--- src/rtl/fifo.sv ---
// Circular-buffer FIFO (DEPTH x WIDTH, any depth >= 2) with 4-phase rdy/done handshakes on both sides; optional almost flags under FIFO_ALMOST_FLAGS_EN.
// Latency: tx_done one clock after tx_rdy is sampled (not full); rx_rdy one clock after the word lands in an empty FIFO.
// Backpressure: when full the producer is held in TX_IDLE with tx_done low; the consumer holds out_data until rx_done.
module fifo #(
   parameter int DEPTH = 5,
   parameter int WIDTH = 8
) (
   input  logic             clk,
   input  logic             rst_n,
   input  logic             tx_rdy,
   output logic             tx_done,
   input  logic [WIDTH-1:0] in_data,
   output logic             rx_rdy,
   input  logic             rx_done,
   output logic [WIDTH-1:0] out_data,
   output logic             empty,
   output logic             full
`ifdef FIFO_ALMOST_FLAGS_EN
   ,
   output logic             almost_full,
   output logic             almost_empty
`endif
);

   localparam int PW = $clog2(DEPTH);
   localparam int CW = $clog2(DEPTH + 1);

   typedef enum logic {TX_IDLE, TX_WAIT} tx_state_t;
   typedef enum logic [1:0] {RX_IDLE, RX_WAIT, RX_ACK} rx_state_t;

   tx_state_t        tx_state, tx_next;
   rx_state_t        rx_state, rx_next;
   logic [WIDTH-1:0] buffer [DEPTH];
   logic [PW-1:0]    front, back;
   logic [CW-1:0]    count;
   logic             incr, decr, load;

   function automatic logic [PW-1:0] next_ptr(input logic [PW-1:0] p);
      return (p == PW'(DEPTH - 1)) ? '0 : p + PW'(1);
   endfunction

   assign empty   = (count == '0);
   assign full    = (count == CW'(DEPTH));
   assign tx_done = (tx_state == TX_WAIT);
   assign rx_rdy  = (rx_state == RX_WAIT);

`ifdef FIFO_ALMOST_FLAGS_EN
   assign almost_full  = (count >= CW'(DEPTH - 1));
   assign almost_empty = (count <= CW'(1));
`endif

   always_comb begin
      tx_next = tx_state;
      incr    = 1'b0;
      case (tx_state)
         TX_IDLE: if (tx_rdy && !full) begin
            incr    = 1'b1;
            tx_next = TX_WAIT;
         end
         TX_WAIT: if (!tx_rdy) tx_next = TX_IDLE;
         default: tx_next = TX_IDLE;
      endcase
   end

   // A pop completes on the first rx_done sample; RX_ACK swallows a level-held rx_done.
   always_comb begin
      rx_next = rx_state;
      load    = 1'b0;
      decr    = 1'b0;
      case (rx_state)
         RX_IDLE: if (!empty) begin
            load    = 1'b1;
            rx_next = RX_WAIT;
         end
         RX_WAIT: if (rx_done) begin
            decr    = 1'b1;
            rx_next = RX_ACK;
         end
         RX_ACK:  if (!rx_done) rx_next = RX_IDLE;
         default: rx_next = RX_IDLE;
      endcase
   end

   always_ff @(posedge clk or negedge rst_n) begin
      if (!rst_n) begin
         tx_state <= TX_IDLE;
         rx_state <= RX_IDLE;
         front    <= '0;
         back     <= '0;
         count    <= '0;
         out_data <= '0;
      end else begin
         tx_state <= tx_next;
         rx_state <= rx_next;
         if (incr) back <= next_ptr(back);
         if (decr) front <= next_ptr(front);
         if (load) out_data <= buffer[front];
         case ({incr, decr})
            2'b10:   count <= count + CW'(1);
            2'b01:   count <= count - CW'(1);
            default: count <= count;
         endcase
      end
   end

   always_ff @(posedge clk) begin
      if (incr) buffer[back] <= in_data;
   end

endmodule

--- config.mk ---
export PLATFORM = asap7
export DESIGN_NAME = fifo
export DESIGN_NICKNAME = d
export VERILOG_FILES = /design/src/rtl/fifo.sv
export SDC_FILE = /design/constraint.sdc
export NUM_CORES = 1
export LEC_CHECK = 0
export BUFFER_PORTS_ARGS = -buffer_cell BUFx2_ASAP7_75t_R
export CAP_MARGIN = 20
export CORE_MARGIN = 1.2
export CORE_UTILIZATION = 60
export CORNER = BC
export CTS_BUF_LIST = BUFx8_ASAP7_75t_R BUFx16f_ASAP7_75t_R
export DETAILED_ROUTE_END_ITERATION = 6
export PLACE_DENSITY = 0.91
export SLEW_MARGIN = 20
export SYNTH_ARGS = -nofsm -noshare
export SYNTH_HDL_FRONTEND = slang
export SYNTH_SLANG_ARGS = --single-unit
--- constraint.sdc ---
# times in ps, capacitances in fF
create_clock -name clk -period 250 [get_ports clk]
set_clock_uncertainty 5 [all_clocks]
set_input_delay 37.5 -clock clk [delete_from_list [all_inputs] [get_ports clk]]
set_output_delay 37.5 -clock clk [all_outputs]
set_load 5 [all_outputs]
## After elaboration in Yosys (flattened, before gate mapping)

Memories as Yosys holds them, arrays and structs flattened. A register that Yosys moved wholly into a read port is not among the register bits.
Cells that the tools add are included.

| word-level totals | value |
|---|---|
| memory bits (writable) | 40 |
| word-level logic and storage cells | 45 |
| flip-flop bits (word level) | 12 |
| memories kept | 1 |

Memories:

| name | depth | width | read ports | clocked after memory_dff | wr ports | line | RTL |
|---|---|---|---|---|---|---|---|
| buffer | 5 | 8 | 1 | 1 | 1 | 33 | `logic [WIDTH-1:0] buffer [DEPTH];` |

| cells by class | value |
|---|---|
| multiplexer cells | 17 |
| bitwise gates (word level) | 1 |
| eq/ne operators | 10 |
| add/sub/neg operators | 4 |
| reductions and logical operators | 7 |

Operators by type and width:

| cell | number |
|---|---|
| $add A3 B1 Y3 const B | 3 |
| $eq A3 B3 Y1 const B | 3 |
| $mux W1 | 9 |
| $mux W2 | 3 |
| $mux W3 | 2 |
| $pmux W2 S3 | 1 |
| $pmux W3 S2 | 1 |
| $eq A2 B1 Y1 const B | 2 |
| $eq A2 B2 Y1 const B | 2 |
| $ne A2 B2 Y1 const B | 2 |
| $logic_not A3 Y1 | 1 |
| $reduce_and A3 Y1 | 1 |
| $sub A3 B1 Y3 const B | 1 |
| $logic_not A1 Y1 | 2 |
| $logic_not A2 Y1 | 1 |
| $ne A2 B1 Y1 const B | 1 |
| $pmux W1 S2 | 1 |
| $reduce_bool A2 Y1 | 1 |
| $logic_and A1 B1 Y1 | 1 |
| $not A1 Y1 | 1 |

## Longest topological paths before layout

Gate-level depths: netlist (run 1).

| depth | value |
|---|---|
| depth after elaboration | 7 |
| gate-level depth with buffers | 6 |
| depth with buffers taken out | 4 |

## Worst setup path after synthesis (run 1)

OpenSTA, ideal clock, no wires.

| timing | value |
|---|---|
| path kind | flip-flop to flip-flop |
| from | register count[1] |
| to | register out_data[3], read port of buffer |
| library setup time | 5.9 ps |
| period minus slack after synthesis | 179.7 ps |
| required time | 239.1 ps |
| path slack | 70.3 ps |
| stages on the path, launching flop included | 7 |
| data arrival time | 168.7 ps |
| cells stage by stage | DFFASRHQNx1 BUFx6f AND3x2 OR2x6 BUFx6f OR4x1 OA211x2 |

| between the ends | value |
|---|---|
| longest elaborated chain between the ends | 3 |

RTL lines:

| element | line | RTL |
|---|---|---|
| from (decl) | 35 | `logic [CW-1:0] count;` |
| from (signal assigned) | 99 | `2'b10: count <= count + CW'(1);` |
| from (signal assigned) | 100 | `2'b01: count <= count - CW'(1);` |
| from (signal assigned) | 101 | `default: count <= count;` |
| $logic_not A3 Y1 | 42 | `assign empty = (count == '0);` |
| net empty | 16 | `output logic empty,` |
| $mux W1 | 71 | `RX_IDLE: if (!empty) begin` |
| $mux W1 | 70 | `case (rx_state)` |
| to (decl) | 15 | `output logic [WIDTH-1:0] out_data,` |

The timed path passes the listed nets, and every way through them passes these cells.
A chain may end at the register's enable or synchronous reset.

## Worst setup path after layout (run 1)

| timing | value |
|---|---|
| from | register count[1] |
| to | output port full |

| between the ends | value |
|---|---|
| longest elaborated chain between the ends | 1 |

RTL lines:

| element | line | RTL |
|---|---|---|
| $eq A3 B3 Y1 | 43 | `assign full = (count == CW'(DEPTH));` |
| to (decl) | 17 | `output logic full` |

Every way passes these cells.

==> qor.yml, run 1 <==
cts-root-buf: "BUFx8"
wl_um: 758
m3WireLength_um: 361
dp_hpwl_um: 548
rsz0062_at_grt: "no"
final_cells: 426
overflow: 0
ys.flop_type: "DFFHQNx1"
path_class: "reg -> out"
dp_cells: 409
yosysMostFrequentCell: "INVx1"
cp-start-kind: "register"
worstPathCellList: "INVx1 -> OR3x1 -> INVx1 -> BUFx2"
slew_headroom: 0.720
io_pins: 24
yosysUniqueCellTypes: 29
cts_tree: "done"
grt_pass1_vias: 2721
port_buffers: 23
synth_largest_area_cell: "DFFHQNx1"
clock_sinks: 60
p_leak_nw: 25.7
cts_setup_buffers: 0
tns_ps: 0
ant_nets: 0
cts_made_buffers: 9
arrival_ps: 175
clk_pin_slew_worst_paths_ps: 12
grt_usage: 0.0847
m2Wirelength_um: 278
drt_pre_antenna_iters: 4
drive_gt1_frac: 0.262
wl_per_cell_um: 1.78
vias: 2948
start_util: 0.626
syn_area_um2: 41.9
nNetsFinal: 373
path_buf_inv: 3
seq_area_frac_synth: 0.459
dieHeight_um: 10.8
hold_viol_final: 0
yosysTopAreaCellShare: 0.278
grt_max_degree: 36
die_area_um2: 116
cts_resized: 0
fin_crit_ps: 217
synth_seq_cells: 60
ys_warn_count: 1
die_w_um: 10.8
core_um2: 66.9
clk_path_buf_depth: 2
drtIter0Drc: 98
tightest_slew_ps: 89.6
critPathMaxFanout: 9
max_stage_delay_ps: 64
required_ps: 208
peakVddDrop_v: 0.00932
async_flop_share: 0.333
powerDensity_mw_per_mm2: 43700
synth.top_cells.by_count: "54 x INVx1, 40 x DFFHQNx1, 39 x AO21x1"
fmax_ghz: 4.61
diodes: 0
maxCapViolations: 0
cpMostUsedCell: "INVx1"
holdBufCountCts: 0
syn_area_per_cell_um2: 0.131
hp-class: "in -> reg"
drc_errors: 0
viasPerCell: 6.92
slowest_stage: "DFFASRHQNx1"
finalMaxSlewViolations: 0
grt_pass1_wl_mm: 1.25
syn_to_final_growth_pct: 13.2
fillers: 342
cp_top_family: "flip-flops"
syn-instance-count: 319
timing.final.crit_share: 0.868
routabilityCongestion: 0.573
fp-row-count: 30
status: "complete, no violations"
insertion_delay_ps: 40
h-tree-depth: 3
route.m4.wl_um: 95
cp-end-kind: "output port"
synth_area_leaders: "DFFHQNx1 28%, DFFASRHQNx1 18%, AO21x1 8.1%"
setup_viol_count_final: 0
-- metal layers --
layer	up-vias	GRT usage	part of all wire
M2	1586	0.191	0.37
M4	25	0.0289	0.13
M6	0	0	0
M7	-	0	0
M3	193	0.166	0.48
M1	1144	-	-
M5	0	0.0274	0.029
-- registers in the layout, indices dropped and copies added, names as in the netlist --
name	cells
buffer	40
out_data	8
back	3
count	3
front	3
rx_state	2
tx_done	1
-- area by class of cell --
class                   count  area (um2)  share of cell area
clock buffers              11        1.92              0.0406
clock inverters             5       0.335             0.00707
inverters                  54        2.36              0.0498
multi-input cells         188        18.8               0.397
flip-flops and latches     60        19.2               0.406
well taps                  60        1.75              0.0369
tie cells                  20       0.875              0.0184
repair buffers             28        2.10              0.0443
-- layout by cell type, fill, tap and decap left out, drive strengths merged --
cell type,instances
DFFHQN,40
NOR3,1
AO22,2
AO21,39
NOR2,3
XNOR2,5
OR4,8
OR2,1
AND2,7
NAND2,31
BUF,39
NAND3,1
OA211,25
AO211,1
OA21,11
TIEHI,20
AO222,1
AND5,4
OA31,1
OR3,11
AND3,33
AOI21,1
AOI211,2
INV,59
DFFASRHQN,20
-- through the flow --
stage / setup slack, ps / area (um2) / hold slack [ps] / total power, mW / utilization
3_3_place_gp: 47.2 / 45.1 / 39.5 / 1.70 / 0.674
3_5_place_dp: 43.3 / 45.1 / 39.6 / 1.72 / 0.674
2_1_floorplan: 70.3 / 42.7 / 15.6 / 1.63 / -
6_report: 32.9 / 47.4 / 8.13 / 2.07 / 0.709
4_1_cts: 35.5 / 47.4 / 0.573 / 2.07 / 0.708
5_1_grt: 28.6 / 47.4 / 6.84 / 2.14 / 0.709
-- cells by family (layout without fill, tap and decap cells) --
logic type / count (synthesis) / count (layout) / synth area share
AOI/OAI and AO/OA: 83 / 83 / 0.210
xor gates and xnor gates: 5 / 5 / 0.0191
buffers and inverters: 70 / 98 / 0.0898
DFF: 60 / 60 / 0.459
other: 1 / 20 / 0.00104
and+or+nand+nor: 100 / 100 / 0.220
-- path summary, 6_finish.rpt --
check	startpoint	to	slack, ps	depth (start not counted)
worst max register to register	count[0]$_DFFE_PN0P_	buffer[4][0]$_DFFE_PP_	46	4
worst max-delay path	count[1]$_DFFE_PN0P_	full	33	4
max in group asynchronous	rst_n	out_data[6]$_DFFE_PN0P_	212	2
worst min register to register	buffer[3][5]$_DFFE_PP_	buffer[3][5]$_DFFE_PP_	41	2
worst min-delay path	tx_rdy	tx_done$_DFF_PN0_	8	2
min in group asynchronous	rst_n	back[2]$_DFFE_PN0P_	11	2
-- power breakdown --
group          internal, mW  switching, mW  total, mW  leakage, nW
logic                 0.450          0.477      0.926         15.2
registers             0.672          0.125      0.798         8.56
clock network         0.206          0.144      0.350         1.89
Power figures use the tool's default switching activity.
==> inputs of run 2 (changes only) <==
- ABC_AREA: not set -> 1
- BUFFER_PORTS_ARGS: -buffer_cell BUFx2_ASAP7_75t_R -> -buffer_cell BUFx4_ASAP7_75t_R
- CORE_UTILIZATION: 60 -> 45
- PLACE_DENSITY: 0.91 -> 0.74
==> qor.yml, run 2 <==
status: "complete, no violations"
timing.final.crit_share: 0.866
synthXorXnorAreaFrac: 0.00343
worstPathCellList: "INVx1 -> NAND2x1 -> OAI21x1 -> NOR2x1 -> NAND2x2 -> NAND2x1 -> OAI21x1"
cp_top_family: "simple AND/OR/NAND/NOR gates"
insertion_delay_ps: 40
routabilityCongestion: 0.549
mostFrequentLayoutCells: "76 x NOR2x1, 72 x INVx1, 40 x DFFHQNx1"
cp-start-kind: "register"
tns_ps: 0
synth.top_cells.by_count: "76 x NOR2x1, 71 x INVx1, 40 x DFFHQNx1"
fin_crit_ps: 216
yosysTopAreaCellShare: 0.249
regMostFlops: "buffer"
powerDensity_mw_per_mm2: 43400
h-tree-depth: 3
maxCapViolations: 0
start_util: 0.461
cts_made_buffers: 9
ys_warn_count: 1
wl_um: 708
final_area_um2: 53.4
m2Wirelength_um: 327
route.m4.wl_um: 39
critPathMaxFanout: 16
seq_area_frac_synth: 0.411
final_common_cell: "NOR2x1"
reg2reg_slack_ps: 34
synth-compound-area-share: 0.219
fp-row-count: 37
ys.flop_type: "DFFHQNx1"
yosys.area_share.simple: 0.266
die_w_um: 12.6
overflow: 0
setup_viol_count_final: 0
slew_headroom: 0.713
rsz0062_at_grt: "no"
io_pins: 24
synth_largest_area_cell: "DFFHQNx1"
syn_to_final_growth_pct: 14.1
dp_hpwl_um: 548
hold_viol_final: 0
clk_path_buf_depth: 2
nNetsFinal: 425
synth_area_leaders: "DFFHQNx1 25%, DFFASRHQNx1 16%, NOR2x1 14%"
syn_area_per_cell_um2: 0.127
regArea_um2: 19.2
fmax_ghz: 4.62
cts_tree: "done"
cts-root-buf: "BUFx8"
finalPower_mw: 2.32
cp-end-kind: "register"
drc_errors: 0
synth_comb_area_leader: "simple AND/OR/NAND/NOR gates"
path_class: "reg -> reg"
viasPerCell: 5.85
diodes: 0
grt_usage: 0.0568
synth_fa_ha_area_frac: 0
syn_area_um2: 46.8
drive_gt1_frac: 0.136
yosysUniqueCellTypes: 24
multi_input_area_um2: 22.9
grt_pass1_wl_mm: 1.19
core_um2: 101
clk_pin_slew_worst_paths_ps: 10
largest_register_ffs: 40
slowest_stage: "DFFASRHQNx1"
yosysMostFrequentCell: "NOR2x1"
vias: 2878
placed_area_um2: 50.9
wl_per_cell_um: 1.44
finalMaxSlewViolations: 0
required_ps: 272
die_area_um2: 159
p_leak_nw: 26.9
drtIter0Drc: 75
grt_max_degree: 21
ant_nets: 0
drt_pre_antenna_iters: 3
max_stage_delay_ps: 57
port_buffers: 23
hp-class: "in -> reg"
m3WireLength_um: 318
fillers: 529
syn-instance-count: 369
clock_sinks: 60
grt_pass1_vias: 2621
async_flop_share: 0.333
reg_top3: "buffer x40, out_data x8"
arrival_ps: 239
synth_seq_cells: 60
path_buf_inv: 1
peakVddDrop_v: 0.0113
dieHeight_um: 12.6
tightest_slew_ps: 91.8
==> run 2: changes by cell type in the layout (fill, tap and decap cells not counted), sizes merged, moves of 9 or more <==
cell,change
NOR2,+75
OA211,-25
INV,+17
OA21,-9
OR3,-11
AO21,-19
AOI22,+15
AND3,-28
NAND2,+10
OAI21,+23
AOI21,+27
==> run 2: cell type report <==
cell class,count,share of cell area
Tap cell,74,0.0404
Clock buffer,11,0.0388
Sequential cell,60,0.361
Tie cell,20,0.0164
Timing Repair Buffer,28,0.0519
Multi-Input combinational cell,223,0.428
Inverter,71,0.0582
Clock inverter,5,0.00546
==> run 2: kinds of logic after synthesis <==
family	count (synthesis)
AO/OA/AOI/OAI	89
XOR/XNOR	1
AND/OR/NAND/NOR	133
flip-flops	60
buffers and inverters	85
other	1
==> run 2: worst reg2reg max path, stage by stage, from the launching register on <==
cell	delay, ps
DFFASRHQNx1	57
INVx1	20
NAND2x1	13
OAI21x1	23
NOR2x1	24
NAND2x2	36
NAND2x1	19
OAI21x1	8
==> run 2: worst paths after layout <==
check,to,cells past startpoint,from
setup / recovery,buffer[4][7]$_DFFE_PP_,7,count[0]$_DFFE_PN0P_
hold / removal,rx_state[0]$_DFFE_PN0P_,2,rx_done
setup reg to reg,buffer[4][7]$_DFFE_PP_,7,count[0]$_DFFE_PN0P_
hold reg to reg,out_data[0]$_DFFE_PN0P_,2,buffer[4][0]$_DFFE_PP_
max in group asynchronous,out_data[3]$_DFFE_PN0P_,2,rst_n
min in group asynchronous,back[2]$_DFFE_PN0P_,2,rst_n
==> run 2: power by group <==
group	internal (mW)	switching, mW
clock	0.222	0.143
combinational	0.425	0.730
sequential	0.685	0.111
total	1.33	0.983
==> run 2: per-layer routing <==
layer | part of all wire | track usage
M3 | 0.45 | 0.0991
M5 | 0.032 | 0.0233
M7 | 0 | 0
M6 | 0 | 0
M4 | 0.055 | 0.0196
M2 | 0.46 | 0.138
==> run 2: repair_timing <==
item / CTS / global route
setup endpoints to repair: 0 / 0
endpoints found under the hold margin: 9 / 0
gates resized for setup: 0 / 0
setup buffers: 0 / 0
hold buffers: 1 / 0
==> run 2: metrics by stage <==
| stage | cells | hold WS [ps] | util | setup slack [ps] |
|---|---|---|---|---|
| 2_1_floorplan | 388 | 15.6 | - | 42.4 |
| 3_3_place_gp | 475 | 39.1 | 0.502 | 42.9 |
| 3_5_place_dp | 475 | 39.2 | 0.502 | 35.4 |
| 4_1_cts | 492 | 4.45 | 0.526 | 34.4 |
| 5_1_grt | 492 | 3.85 | 0.526 | 26.5 |
| 6_report | 492 | 5.19 | 0.526 | 33.5 |
